==> src/rtl/bounce_gen_pkg.sv <==
// Shared types and constants for the contact-bounce emulator and its LFSR.
package bounce_gen_pkg;

  localparam int                LFSR_W    = 16;
  localparam logic [LFSR_W-1:0] LFSR_TAPS = 16'hB400;
  localparam int                CNT_W     = 8;

  typedef enum logic {
    IDLE   = 1'b0,
    BOUNCE = 1'b1
  } state_t;

endpackage

==> src/rtl/lfsr16.sv <==
// Free-running 16-bit right-shifting Galois LFSR; a zero seed is replaced by 1
// so the register can never lock up in the all-zero state.
module lfsr16
  import bounce_gen_pkg::*;
(
  input  logic              clk,
  input  logic              rst,
  input  logic [LFSR_W-1:0] seed,
  output logic [LFSR_W-1:0] state
);

  logic [LFSR_W-1:0] state_reg;
  logic [LFSR_W-1:0] state_next;
  logic [LFSR_W-1:0] seed_eff;

  assign seed_eff = (seed == '0) ? {{(LFSR_W-1){1'b0}}, 1'b1} : seed;

  // The bit shifted out of position 0 is fed back into every tapped position.
  for (genvar gi = 0; gi < LFSR_W; gi++) begin : g_bit
    if (gi == LFSR_W - 1) begin : g_top
      assign state_next[gi] = state_reg[0] & LFSR_TAPS[gi];
    end else begin : g_mid
      assign state_next[gi] = state_reg[gi+1] ^ (state_reg[0] & LFSR_TAPS[gi]);
    end
  end

  always_ff @(posedge clk or negedge rst) begin
    if (!rst) begin
      state_reg <= seed_eff;
    end else begin
      state_reg <= state_next;
    end
  end

  assign state = state_reg;

endmodule

==> src/rtl/bounce_gen.sv <==
// Contact-bounce emulator: every level change on in produces a random toggle burst on out.
// Define BOUNCE_GEN_STATS_EN to implement the toggle_cnt statistic; otherwise it reads 0.
module bounce_gen
  import bounce_gen_pkg::*;
#(
  parameter logic [CNT_W-1:0]  BOUNCE_LEN = 8'd200,
  parameter logic [LFSR_W-1:0] SEED       = 16'hACE1
) (
  input  logic             clk,
  input  logic             rst,
  input  logic             in,
  output logic             out,
  output logic             busy,
  output logic [CNT_W-1:0] toggle_cnt
);

  localparam logic [CNT_W-1:0] CNT_LAST = BOUNCE_LEN - CNT_W'(1);

  state_t            state_reg, state_next;
  logic              in_q_reg;
  logic              target_reg, target_next;
  logic [CNT_W-1:0]  cnt_reg, cnt_next;
  logic              out_reg, out_next;
  logic              busy_reg;
  logic              restart;
  logic [LFSR_W-1:0] lfsr_state;
  logic [LFSR_W-2:0] lfsr_unused;

  lfsr16 u_lfsr (
    .clk   (clk),
    .rst   (rst),
    .seed  (SEED),
    .state (lfsr_state)
  );

  // Only bit 0 drives the toggle decision.
  assign lfsr_unused = lfsr_state[LFSR_W-1:1];

  // A new level, whether from IDLE or as a reversal mid-window, always restarts the window.
  assign restart = (in_q_reg != target_reg);

  always_ff @(posedge clk or negedge rst) begin
    if (!rst) begin
      state_reg  <= IDLE;
      in_q_reg   <= 1'b0;
      target_reg <= 1'b0;
      cnt_reg    <= '0;
      out_reg    <= 1'b0;
      busy_reg   <= 1'b0;
    end else begin
      state_reg  <= state_next;
      in_q_reg   <= in;
      target_reg <= target_next;
      cnt_reg    <= cnt_next;
      out_reg    <= out_next;
      busy_reg   <= (state_next == BOUNCE);
    end
  end

  always_comb begin
    state_next  = state_reg;
    target_next = target_reg;
    cnt_next    = cnt_reg;
    out_next    = out_reg;
    if (restart) begin
      target_next = in_q_reg;
      out_next    = in_q_reg;
      cnt_next    = '0;
      state_next  = BOUNCE;
    end else if (state_reg == BOUNCE) begin
      if (cnt_reg == CNT_LAST) begin
        out_next   = target_reg;
        state_next = IDLE;
      end else begin
        cnt_next = cnt_reg + CNT_W'(1);
        if (lfsr_state[0]) begin
          out_next = ~out_reg;
        end
      end
    end
  end

  assign out  = out_reg;
  assign busy = busy_reg;

`ifdef BOUNCE_GEN_STATS_EN
  logic [CNT_W-1:0] toggle_cnt_reg;
  logic             toggle_hit;

  assign toggle_hit = (state_reg == BOUNCE) && !restart && (cnt_reg != CNT_LAST) && lfsr_state[0];

  always_ff @(posedge clk or negedge rst) begin
    if (!rst) begin
      toggle_cnt_reg <= '0;
    end else if (restart) begin
      toggle_cnt_reg <= '0;
    end else if (toggle_hit && (toggle_cnt_reg != '1)) begin
      toggle_cnt_reg <= toggle_cnt_reg + CNT_W'(1);
    end
  end

  assign toggle_cnt = toggle_cnt_reg;
`else
  assign toggle_cnt = '0;
`endif

endmodule
==> config.mk <==
export PLATFORM = asap7
export DESIGN_NAME = bounce_gen
export DESIGN_NICKNAME = d
export VERILOG_FILES = /design/src/rtl/bounce_gen_pkg.sv /design/src/rtl/lfsr16.sv /design/src/rtl/bounce_gen.sv
export SDC_FILE = /design/constraint.sdc
export NUM_CORES = 1
export LEC_CHECK = 0
export ABC_AREA = 0
export BUFFER_PORTS_ARGS = -buffer_cell BUFx2_ASAP7_75t_R
export CAP_MARGIN = 25
export CORE_ASPECT_RATIO = 0.6
export CORE_MARGIN = 3
export CORE_UTILIZATION = 40
export CORNER = WC
export DETAILED_ROUTE_END_ITERATION = 8
export GPL_TIMING_DRIVEN = 0
export RECOVER_POWER = 100
export SYNTH_ARGS = -nofsm -noshare
export SYNTH_HDL_FRONTEND = slang
export SYNTH_SLANG_ARGS = --single-unit
==> constraint.sdc <==
# times in ps, capacitances in fF
create_clock -name clk -period 380 [get_ports clk]
set_clock_uncertainty 5 [all_clocks]
set_input_delay 0 -clock clk [delete_from_list [all_inputs] [get_ports clk]]
set_output_delay 0 -clock clk [all_outputs]
set_load 0.5 [all_outputs]
==> out/metrics.csv, run 1 <==
metric,value,unit
top achievable clock speed,2.63,GHz
slew at the pin with the worst max-slew slack,199,ps
proportion of layout cells with a drive suffix above 1,30.6,%
sequential share of the synthesized area,64.0,%
wire length of the first global-routing pass,406,µm
Final WS setup,0.0533,ps
Worst path slowest cell,DFFASRHQNx1,
area after detailed placement,19.3,µm²
worst voltage drop across the vdd grid,1760,µV
H-tree levels,1,
areal power density over the cells,4290,nW/µm²
Final Max Slew Viols,0,
Buffers & Inverters on Critical Path,0,
cells along the critical path,OR3x1 > OR4x1 > OR3x1 > NAND2x1 > AND3x2,
antenna fix cells,0,
net count of the finished layout,161,
number of max-cap violations,0,
switching power share of the total,30.1,%
global-route congestion overflow total,0,
final estimated routing congestion in global placement,0.513,
per-instance average area after synthesis,0.164,µm²
largest net degree at the start of global routing,29,
cell family with most CP delay,simple AND/OR/NAND/NOR gates,
Most common cell on crit path,OR3x1,
part of the power in the clock network,35.8,%
sequential share of power,48.9,%
post-synthesis sequential element count,28,
Total GRT Usage,1.97,%
clock buffers created by TritonCTS,3,
Crit Path Category,flop to flop,
worst slack after detailed placement,-31.1,ps
critical path endpoint category,flop,
Yosys warning total,1,
wire length per cell after detailed routing,1.33,µm
worst rel slew slack,37.8,%
Starting DRT DRC Count,11,
Critical Path Source Type,flop,
RSZ-0062 raised after global routing,yes,
DRT antenna net count,0,
max incr delay on CP,107,ps
number of standard cells after synthesis,101,
Top-Level Pins,13,
hpwl dp,185,µm
full die area,157,µm²
power dissipated by switching net loads,26.8,µW
row count,17,
area added between synthesis and finish,25.2,%
post-route minimum period,380,ps
internal portion of total power,62.2,µW
outcome,finished clean,
Tightest Hold Check Type,primary input to async pin,
share of total power in combinational logic,15.3,%
area of the mapped netlist,16.6,µm²
DR vias/cell,4.99,
Die Width,14.3,µm
portion of the clock cycle consumed by the worst path in the final layout,100,%
Total Wirelength,254,µm
via count of the first global-routing pass,851,
clock root buffer,BUFx2,
final setup violating endpoints,0,
CTS clock-pin slew for the worst setup and hold paths,67,ps
clock tree from TritonCTS,built,
via count,954,
router iterations before antenna repair,2,
Largest register FFs,16,
source-to-sink clock delay at the later pin of the worst-skew pair,76,ps
final hold violation count,0,
most frequent standard cell in the layout excluding fill and tap cells,BUFx2,
Initial Utilization,43.7,%
maximum net fanout on the critical path,4,
Worst EP arrival,433,ps
leakage power,0.186,µW
required time at the endpoint of the critical path,433,ps
cells resized by post-CTS repair,0,
"sum of internal, switching and leakage power",89.2,µW
post-route design area,20.8,µm²
count of unresolved DRC violations after routing,0,
floorplan die height,11.0,µm
clock sink count,28,
Synth cell types,21,
placeable core area,37.9,µm²
count of input and output buffers,4,
"top library cells by usage in the layout, fill and taps aside","BUFx2, DFFASRHQNx1, TIEHIx1",
worst-case clock buffer depth,2,
## routing by layer
layer / GRT usage [%] / vias up / routed length [µm]
M2: 4.46 / 528 / 117
M7: 0 / - / 0
M4: 1.32 / 10 / 29
M1: - / 376 / -
M6: 0 / 0 / 0
M3: 3.04 / 40 / 95
M5: 0.970 / 0 / 12
## worst register-to-register path: stages, from the launching register on
cell and delay [ps]:
DFFASRHQNx1 107, OR3x1 56, OR4x1 70, OR3x1 60, NAND2x1 22, AND3x2 43
## timing repair
action                                  in CTS  in global routing
pin swaps                                    2                  3
hold endpoints to repair                    29                  0
endpoints found under the setup margin       2                  4
setup buffers                                6                  1
hold buffers                                 7                  0
## synth_stat cells (all sizes together)
master     count  area [µm²]
OA222          1       0.175
AOI21          1       0.117
NOR2           2       0.175
NAND2          5       0.437
OR3            6       0.525
OAI21          3       0.350
AND3           6       0.539
OA211          1       0.117
TIEHI          1      0.0437
OR2            3       0.262
OA21           3       0.306
BUF           10       0.729
AO21           1      0.0875
TIELO          1      0.0437
INV           20       0.875
AND2           2       0.175
DFFASRHQN     28        10.6
XOR2           4       0.642
XNOR2          1       0.160
OR4            2       0.204
## per-stage QoR
| step | TNS, ps | instances | hold WS (ps) | util [%] |
|---|---|---|---|---|
| final | 0 | 191 | 11.1 | 54.7 |
| after global routing | -30.5 | 191 | 7.66 | 54.7 |
| after CTS | -2.87 | 190 | 8.59 | 54.6 |
| after detailed placement | -40.3 | 173 | 3.09 | 51.0 |
| after global placement | -37.6 | 173 | 2.97 | 51.0 |
| after floorplan | -14.8 | 135 | -47.8 | - |
## kinds of logic (layout without fill, tap and decap cells)
| group | count (synthesis) | count (layout) | share of synthesized area [%] |
|---|---|---|---|
| compound gates | 10 | 10 | 6.95 |
| buf+inv | 30 | 52 | 9.67 |
| xor+xnor | 5 | 5 | 4.84 |
| other cells | 2 | 36 | 0.528 |
| simple gates | 26 | 26 | 14.0 |
| flops | 28 | 28 | 64.0 |
## final timing paths
kind	from	to	slack [ps]	cells after the start
max	cnt_reg[2]	cnt_reg[7]	0.05	5
min	rst	cnt_reg[7]	11	4
max reg2reg	cnt_reg[2]	cnt_reg[7]	0.05	5
min reg2reg	u_lfsr.state[3]	u_lfsr.state[2]	55	1
max in group asynchronous	rst	u_lfsr.state[6]	259	4
min in group clk	in	in_q_reg	13	5
## power groups by stage
| stage | clock network [µW] | logic [µW] | registers, µW |
|---|---|---|---|
| global placement | 0 | 10.6 | 45.7 |
| CTS | 33.2 | 13.5 | 43.6 |
| global route | 34.6 | 14.7 | 43.7 |
| detailed placement | 0 | 10.7 | 45.7 |
| finish | 31.9 | 13.7 | 43.6 |
| floorplan | 0 | 8.12 | 45.5 |
## final cells by class
type,instances,area (µm²)
buffer,10,0.729
clock buffer,4,0.394
fill,205,17.2
inverter,20,0.875
multi-input combinational,41,4.27
sequential,28,10.6
tap,34,0.991
tie,36,1.57
timing repair buffer,18,1.31
Power figures use the tool's default switching activity.
==> inputs of run 2 (changes only) <==
--- a/config.mk
+++ b/config.mk
@@ -9,11 +9,11 @@
 export BUFFER_PORTS_ARGS = -buffer_cell BUFx2_ASAP7_75t_R
 export CAP_MARGIN = 25
 export CORE_ASPECT_RATIO = 0.6
-export CORE_MARGIN = 3
 export CORE_UTILIZATION = 40
 export CORNER = WC
 export DETAILED_ROUTE_END_ITERATION = 8
 export GPL_TIMING_DRIVEN = 0
+export PLACE_DENSITY = 0.66
 export RECOVER_POWER = 100
 export SYNTH_ARGS = -nofsm -noshare
 export SYNTH_HDL_FRONTEND = slang
==> run 2 against run 1 <==
- worst hold slack lost 4.5 ps
- register-to-register slack gained 2 ps
- final area grew 0.63%
- combinational power grew 8%
- wire length shrank 7.1%
- maximum frequency grew 0.51%
- core utilization shrank 2.7 points
- setup slack gained 1.9 ps
- power shrank 3.5%
- global-route usage grew 2.3 points
- largest cell class unchanged
==> out/metrics.csv, run 2 (synthesis results as in run 1) <==
metric,value,unit
outcome,finished clean,
cells along the critical path,OR3x1 > OR4x1 > OR3x1 > NAND2x1 > AND3x2,
clock root buffer,BUFx2,
slew at the pin with the worst max-slew slack,201,ps
Worst EP arrival,434,ps
wire length per cell after detailed routing,1.21,µm
worst-case clock buffer depth,2,
floorplan die height,6.99,µm
most frequent standard cell in the layout excluding fill and tap cells,BUFx2,
placed cell count,175,
worst rel slew slack,37.2,%
part of the power in the clock network,32.0,%
proportion of layout cells with a drive suffix above 1,31.4,%
Largest register FFs,16,
post-route minimum period,378,ps
power dissipated by switching net loads,28.5,µW
cell family with most CP delay,simple AND/OR/NAND/NOR gates,
maximum net fanout on the critical path,3,
worst slack after detailed placement,-28.6,ps
internal portion of total power,57.4,µW
H-tree levels,1,
RSZ-0062 raised after global routing,yes,
wire length of the first global-routing pass,390,µm
"sum of internal, switching and leakage power",86.1,µW
clock tree from TritonCTS,built,
count of input and output buffers,4,
hpwl dp,158,µm
CTS clock-pin slew for the worst setup and hold paths,72,ps
Total Wirelength,236,µm
Buffers & Inverters on Critical Path,0,
max incr delay on CP,110,ps
Critical Path Source Type,flop,
DRT antenna net count,0,
largest net degree at the start of global routing,29,
router iterations before antenna repair,2,
post-route non-filler standard cell count,195,
clock sink count,28,
leakage power,0.187,µW
full die area,72.0,µm²
final estimated routing congestion in global placement,0.482,
count of unresolved DRC violations after routing,0,
Crit Path Category,flop to flop,
Final WS setup,1.99,ps
top achievable clock speed,2.65,GHz
portion of the clock cycle consumed by the worst path in the final layout,99.5,%
Die Width,10.3,µm
Initial Utilization,41.3,%
row count,18,
required time at the endpoint of the critical path,436,ps
worst voltage drop across the vdd grid,1610,µV
share of total power in combinational logic,17.3,%
final hold violation count,0,
DR vias/cell,4.98,
"top library cells by usage in the layout, fill and taps aside","BUFx2, DFFASRHQNx1, TIEHIx1",
source-to-sink clock delay at the later pin of the worst-skew pair,78,ps
area after detailed placement,19.4,µm²
Most common cell on crit path,OR3x1,
placeable core area,40.2,µm²
Total GRT Usage,4.32,%
area added between synthesis and finish,26.0,%
clock buffers created by TritonCTS,3,
areal power density over the cells,4120,nW/µm²
global-route congestion overflow total,0,
net count of the finished layout,163,
critical path endpoint category,flop,
switching power share of the total,33.1,%
sequential share of power,50.7,%
number of max-cap violations,0,
final setup violating endpoints,0,
Final Max Slew Viols,0,
antenna fix cells,0,
Top-Level Pins,13,
Worst path slowest cell,DFFASRHQNx1,
Starting DRT DRC Count,10,
Tightest Hold Check Type,primary input to async pin,
post-route design area,20.9,µm²
via count,972,
via count of the first global-routing pass,890,
## run 2: what timing repair did
| item | in CTS | in global routing |
|---|---|---|
| cloned | 0 | 0 |
| setup buffers | 5 | 4 |
| resized for setup | 0 | 2 |
| hold buffers | 7 | 0 |
| pin swaps | 2 | 4 |
| endpoints found under the setup margin | 2 | 5 |
| hold endpoints to repair | 29 | 0 |
## run 2: layer usage
metal / global-route usage [%] / wire [µm] / vias to the layer above
M1: - / - / 380
M2: 9.79 / 100 / 545
M3: 7.64 / 107 / 39
M4: 1.92 / 19 / 8
M5: 2.16 / 9 / 0
M6: 0 / 0 / 0
M7: 0 / 0 / -
## run 2: through the flow
stage          utilization, %  hold slack [ps]  setup TNS [ps]
6_report                 52.0             6.68               0
5_1_grt                  52.0            0.809           -10.7
4_1_cts                  51.2             4.17               0
3_5_place_dp             48.3             2.08           -36.7
3_3_place_gp             48.3             1.98           -31.7
2_1_floorplan               -            -47.8           -14.8
## run 2: worst register-to-register path: stages (launching register included)
cell and delay, ps:
DFFASRHQNx1 110, OR3x1 55, OR4x1 67, OR3x1 60, NAND2x1 21, AND3x2 43
## run 2: power groups by stage
stage                     clock network, µW  logic [µW]  registers (µW)
after floorplan                           0        8.12            45.5
after global placement                    0        10.5            45.6
after detailed placement                  0        10.5            45.7
after CTS                              28.7        13.3            43.6
after global routing                   30.4        15.8            43.8
final                                  27.6        14.8            43.7
## run 2: worst paths after layout
check                           startpoint               end  slack [ps]  cells after the start
max                             cnt_reg[1]        cnt_reg[7]           2                      5
min                                    rst   u_lfsr.state[4]           7                      4
max reg2reg                     cnt_reg[1]        cnt_reg[7]           2                      5
min reg2reg                u_lfsr.state[2]   u_lfsr.state[1]          54                      1
max in group asynchronous              rst  u_lfsr.state[13]         261                      4
min in group clk                        in          in_q_reg           7                      5
## run 2: cell type report
cell class                      count  area [µm²]
Buffer                             10       0.729
Tap cell                           36        1.05
Timing Repair Buffer               20        1.49
Sequential cell                    28        10.6
Clock inverter                      1      0.0729
Fill cell                         232        19.3
Tie cell                           36        1.57
Multi-Input combinational cell     41        4.27
Clock buffer                        3       0.219
Inverter                           20       0.875
==> inputs of run 3 (changes only) <==
--- a/config.mk
+++ b/config.mk
@@ -6,6 +6,7 @@
 export NUM_CORES = 1
 export LEC_CHECK = 0
 export ABC_AREA = 0
+export ABC_CLOCK_PERIOD_IN_PS = 305
 export BUFFER_PORTS_ARGS = -buffer_cell BUFx2_ASAP7_75t_R
 export CAP_MARGIN = 25
 export CORE_ASPECT_RATIO = 0.6
==> constraint.sdc (replaced) <==
# times in ps, capacitances in fF
create_clock -name clk -period 305 [get_ports clk]
set_clock_uncertainty 5 [all_clocks]
set_input_delay 0 -clock clk [delete_from_list [all_inputs] [get_ports clk]]
set_output_delay 0 -clock clk [all_outputs]
set_load 0.5 [all_outputs]
==> run 3 against run 2 <==
- the flow now finishes with violations (setup timing)
- combinational power increased by 14%
- maximum frequency is 1.6% lower
- die area unchanged
- first-iteration DRC count shrank 70%
- setup slack lost 81 ps
- sequential cell count did not move
- power grew 30%
- non-clock buffer count is 1 higher
- count of clock-buffer cells in the layout rose by 1
- clock power up 47%
- critical path type unchanged
- worst hold slack gained 0.75 ps
==> out/metrics.csv, run 3 (synthesis results as in run 1) <==
metric,value,unit
max incr delay on CP,109,ps
via count of the first global-routing pass,947,
Die Width,10.3,µm
source-to-sink clock delay at the later pin of the worst-skew pair,76,ps
post-route minimum period,384,ps
clock tree from TritonCTS,built,
H-tree levels,1,
leakage power,0.194,µW
Starting DRT DRC Count,3,
placeable core area,40.2,µm²
critical path endpoint category,flop,
wire length on M3,111,µm
final estimated routing congestion in global placement,0.492,
clock buffers created by TritonCTS,3,
required time at the endpoint of the critical path,358,ps
"top library cells by usage in the layout, fill and taps aside","BUFx2, DFFASRHQNx1, TIEHIx1",
Worst EP arrival,437,ps
Register-to-Register Path Depth,5,
Total Wirelength,229,µm
most frequent standard cell in the layout excluding fill and tap cells,BUFx2,
Most common cell on crit path,OR3x1,
worst voltage drop across the vdd grid,1640,µV
area added between synthesis and finish,27.2,%
Crit Path Category,flop to flop,
outcome,"complete, but fails checks",
number of max-cap violations,0,
wire length per cell after detailed routing,1.17,µm
launch point of the worst reg-to-reg path,cnt_reg[0],
clock root buffer,BUFx2,
RSZ-0062 raised after global routing,yes,
Tightest Hold Check Type,primary input to async pin,
floorplan die height,6.99,µm
worst-case clock buffer depth,2,
worst setup path endpoint,cnt_reg[7],
M2 routed wirelength after detailed routing,94,µm
net count of the finished layout,164,
router iterations before antenna repair,2,
routed wire length on M4,17,µm
largest net degree at the start of global routing,29,
Final WS setup,-79.0,ps
final setup violating endpoints,10,
antenna fix cells,0,
areal power density over the cells,5300,nW/µm²
area after detailed placement,19.4,µm²
cells along the critical path,OR3x1 > OR4x1 > OR3x1 > NAND2x1 > AND3x2,
CTS clock-pin slew for the worst setup and hold paths,68,ps
setup TNS after final layout,-466,ps
Initial Utilization,41.3,%
DRT antenna net count,0,
Critical Path Source Type,flop,
via count,963,
Total GRT Usage,4.32,%
internal reg-to-reg setup slack,-79,ps
worst rel slew slack,36.4,%
wire length of the first global-routing pass,400,µm
hpwl dp,156,µm
DR vias/cell,4.91,
post-route design area,21.1,µm²
Top-Level Pins,13,
Worst path slowest cell,DFFASRHQNx1,
count of unresolved DRC violations after routing,0,
full die area,72.0,µm²
Largest register FFs,16,
slew at the pin with the worst max-slew slack,204,ps
final hold violation count,0,
count of input and output buffers,4,
portion of the clock cycle consumed by the worst path in the final layout,126,%
Final Max Slew Viols,0,
reg-to-reg critical path endpoint,cnt_reg[7],
violations in the final reports,setup timing,
clock sink count,28,
maximum net fanout on the critical path,4,
top achievable clock speed,2.60,GHz
global-route congestion overflow total,0,
row count,18,
proportion of layout cells with a drive suffix above 1,31.9,%
worst setup path startpoint,cnt_reg[0],
==> run 3: metrics by stage <==
stage / hold slack [ps] / std cells / power (µW) / util [%] / setup slack [ps]
global placement: 1.79 / 175 / 69.9 / 48.3 / -101
global route: 3.04 / 196 / 117 / 52.5 / -87.3
floorplan: -47.8 / 135 / 66.8 / - / -89.4
finish: 7.43 / 196 / 112 / 52.5 / -79.0
CTS: 7.38 / 195 / 113 / 52.2 / -79.5
detailed placement: 2.52 / 175 / 70.1 / 48.3 / -106
==> run 3: area by class of cell <==
cell class                 instances  area, µm²
multi-input combinational         41       4.27
timing repair buffer              21       1.56
sequential                        28       10.6
fill                             205       19.1
clock buffer                       4      0.394
tap                               36       1.05
buffer                            10      0.744
tie                               36       1.57
inverter                          20      0.875
==> run 3: repair_timing <==
action / in CTS / in global routing
endpoints found under the setup margin: 9 / 11
setup buffers: 9 / 1
hold buffers: 7 / 0
resized for setup: 0 / 3
endpoints found under the hold margin: 29 / 0
pin swaps: 6 / 4
==> run 3: metal layers <==
layer	up-vias	GRT usage, %	part of all wire [%]
M1	382	-	-
M2	543	9.36	41
M3	34	8.49	48
M4	4	1.81	7.4
M5	0	1.62	2.6
M6	0	0	0
M7	-	0	0
==> run 3: worst min path at each step <==
stage                     startpoint  slack, ps         endpoint
after floorplan                  rst        -48  u_lfsr.state[0]
after global placement            in          2         in_q_reg
after detailed placement          in          3         in_q_reg
after CTS                         in          7         in_q_reg
after global routing              in          3         in_q_reg
final                            rst          7             busy
==> run 3: critical path, delay by kind of cell, from the launching register on <==
kind / cells / cell delay (ps)
AND/OR/NAND/NOR: 5 / 250
flip-flops: 1 / 109
==> run 3: report_power, final <==
part           total [µW]  switching [µW]  internal [µW]
clock network        40.5            23.9           16.6
logic                16.9            8.59           8.16
registers            54.4            1.41           52.9
total                 112            33.9           77.7
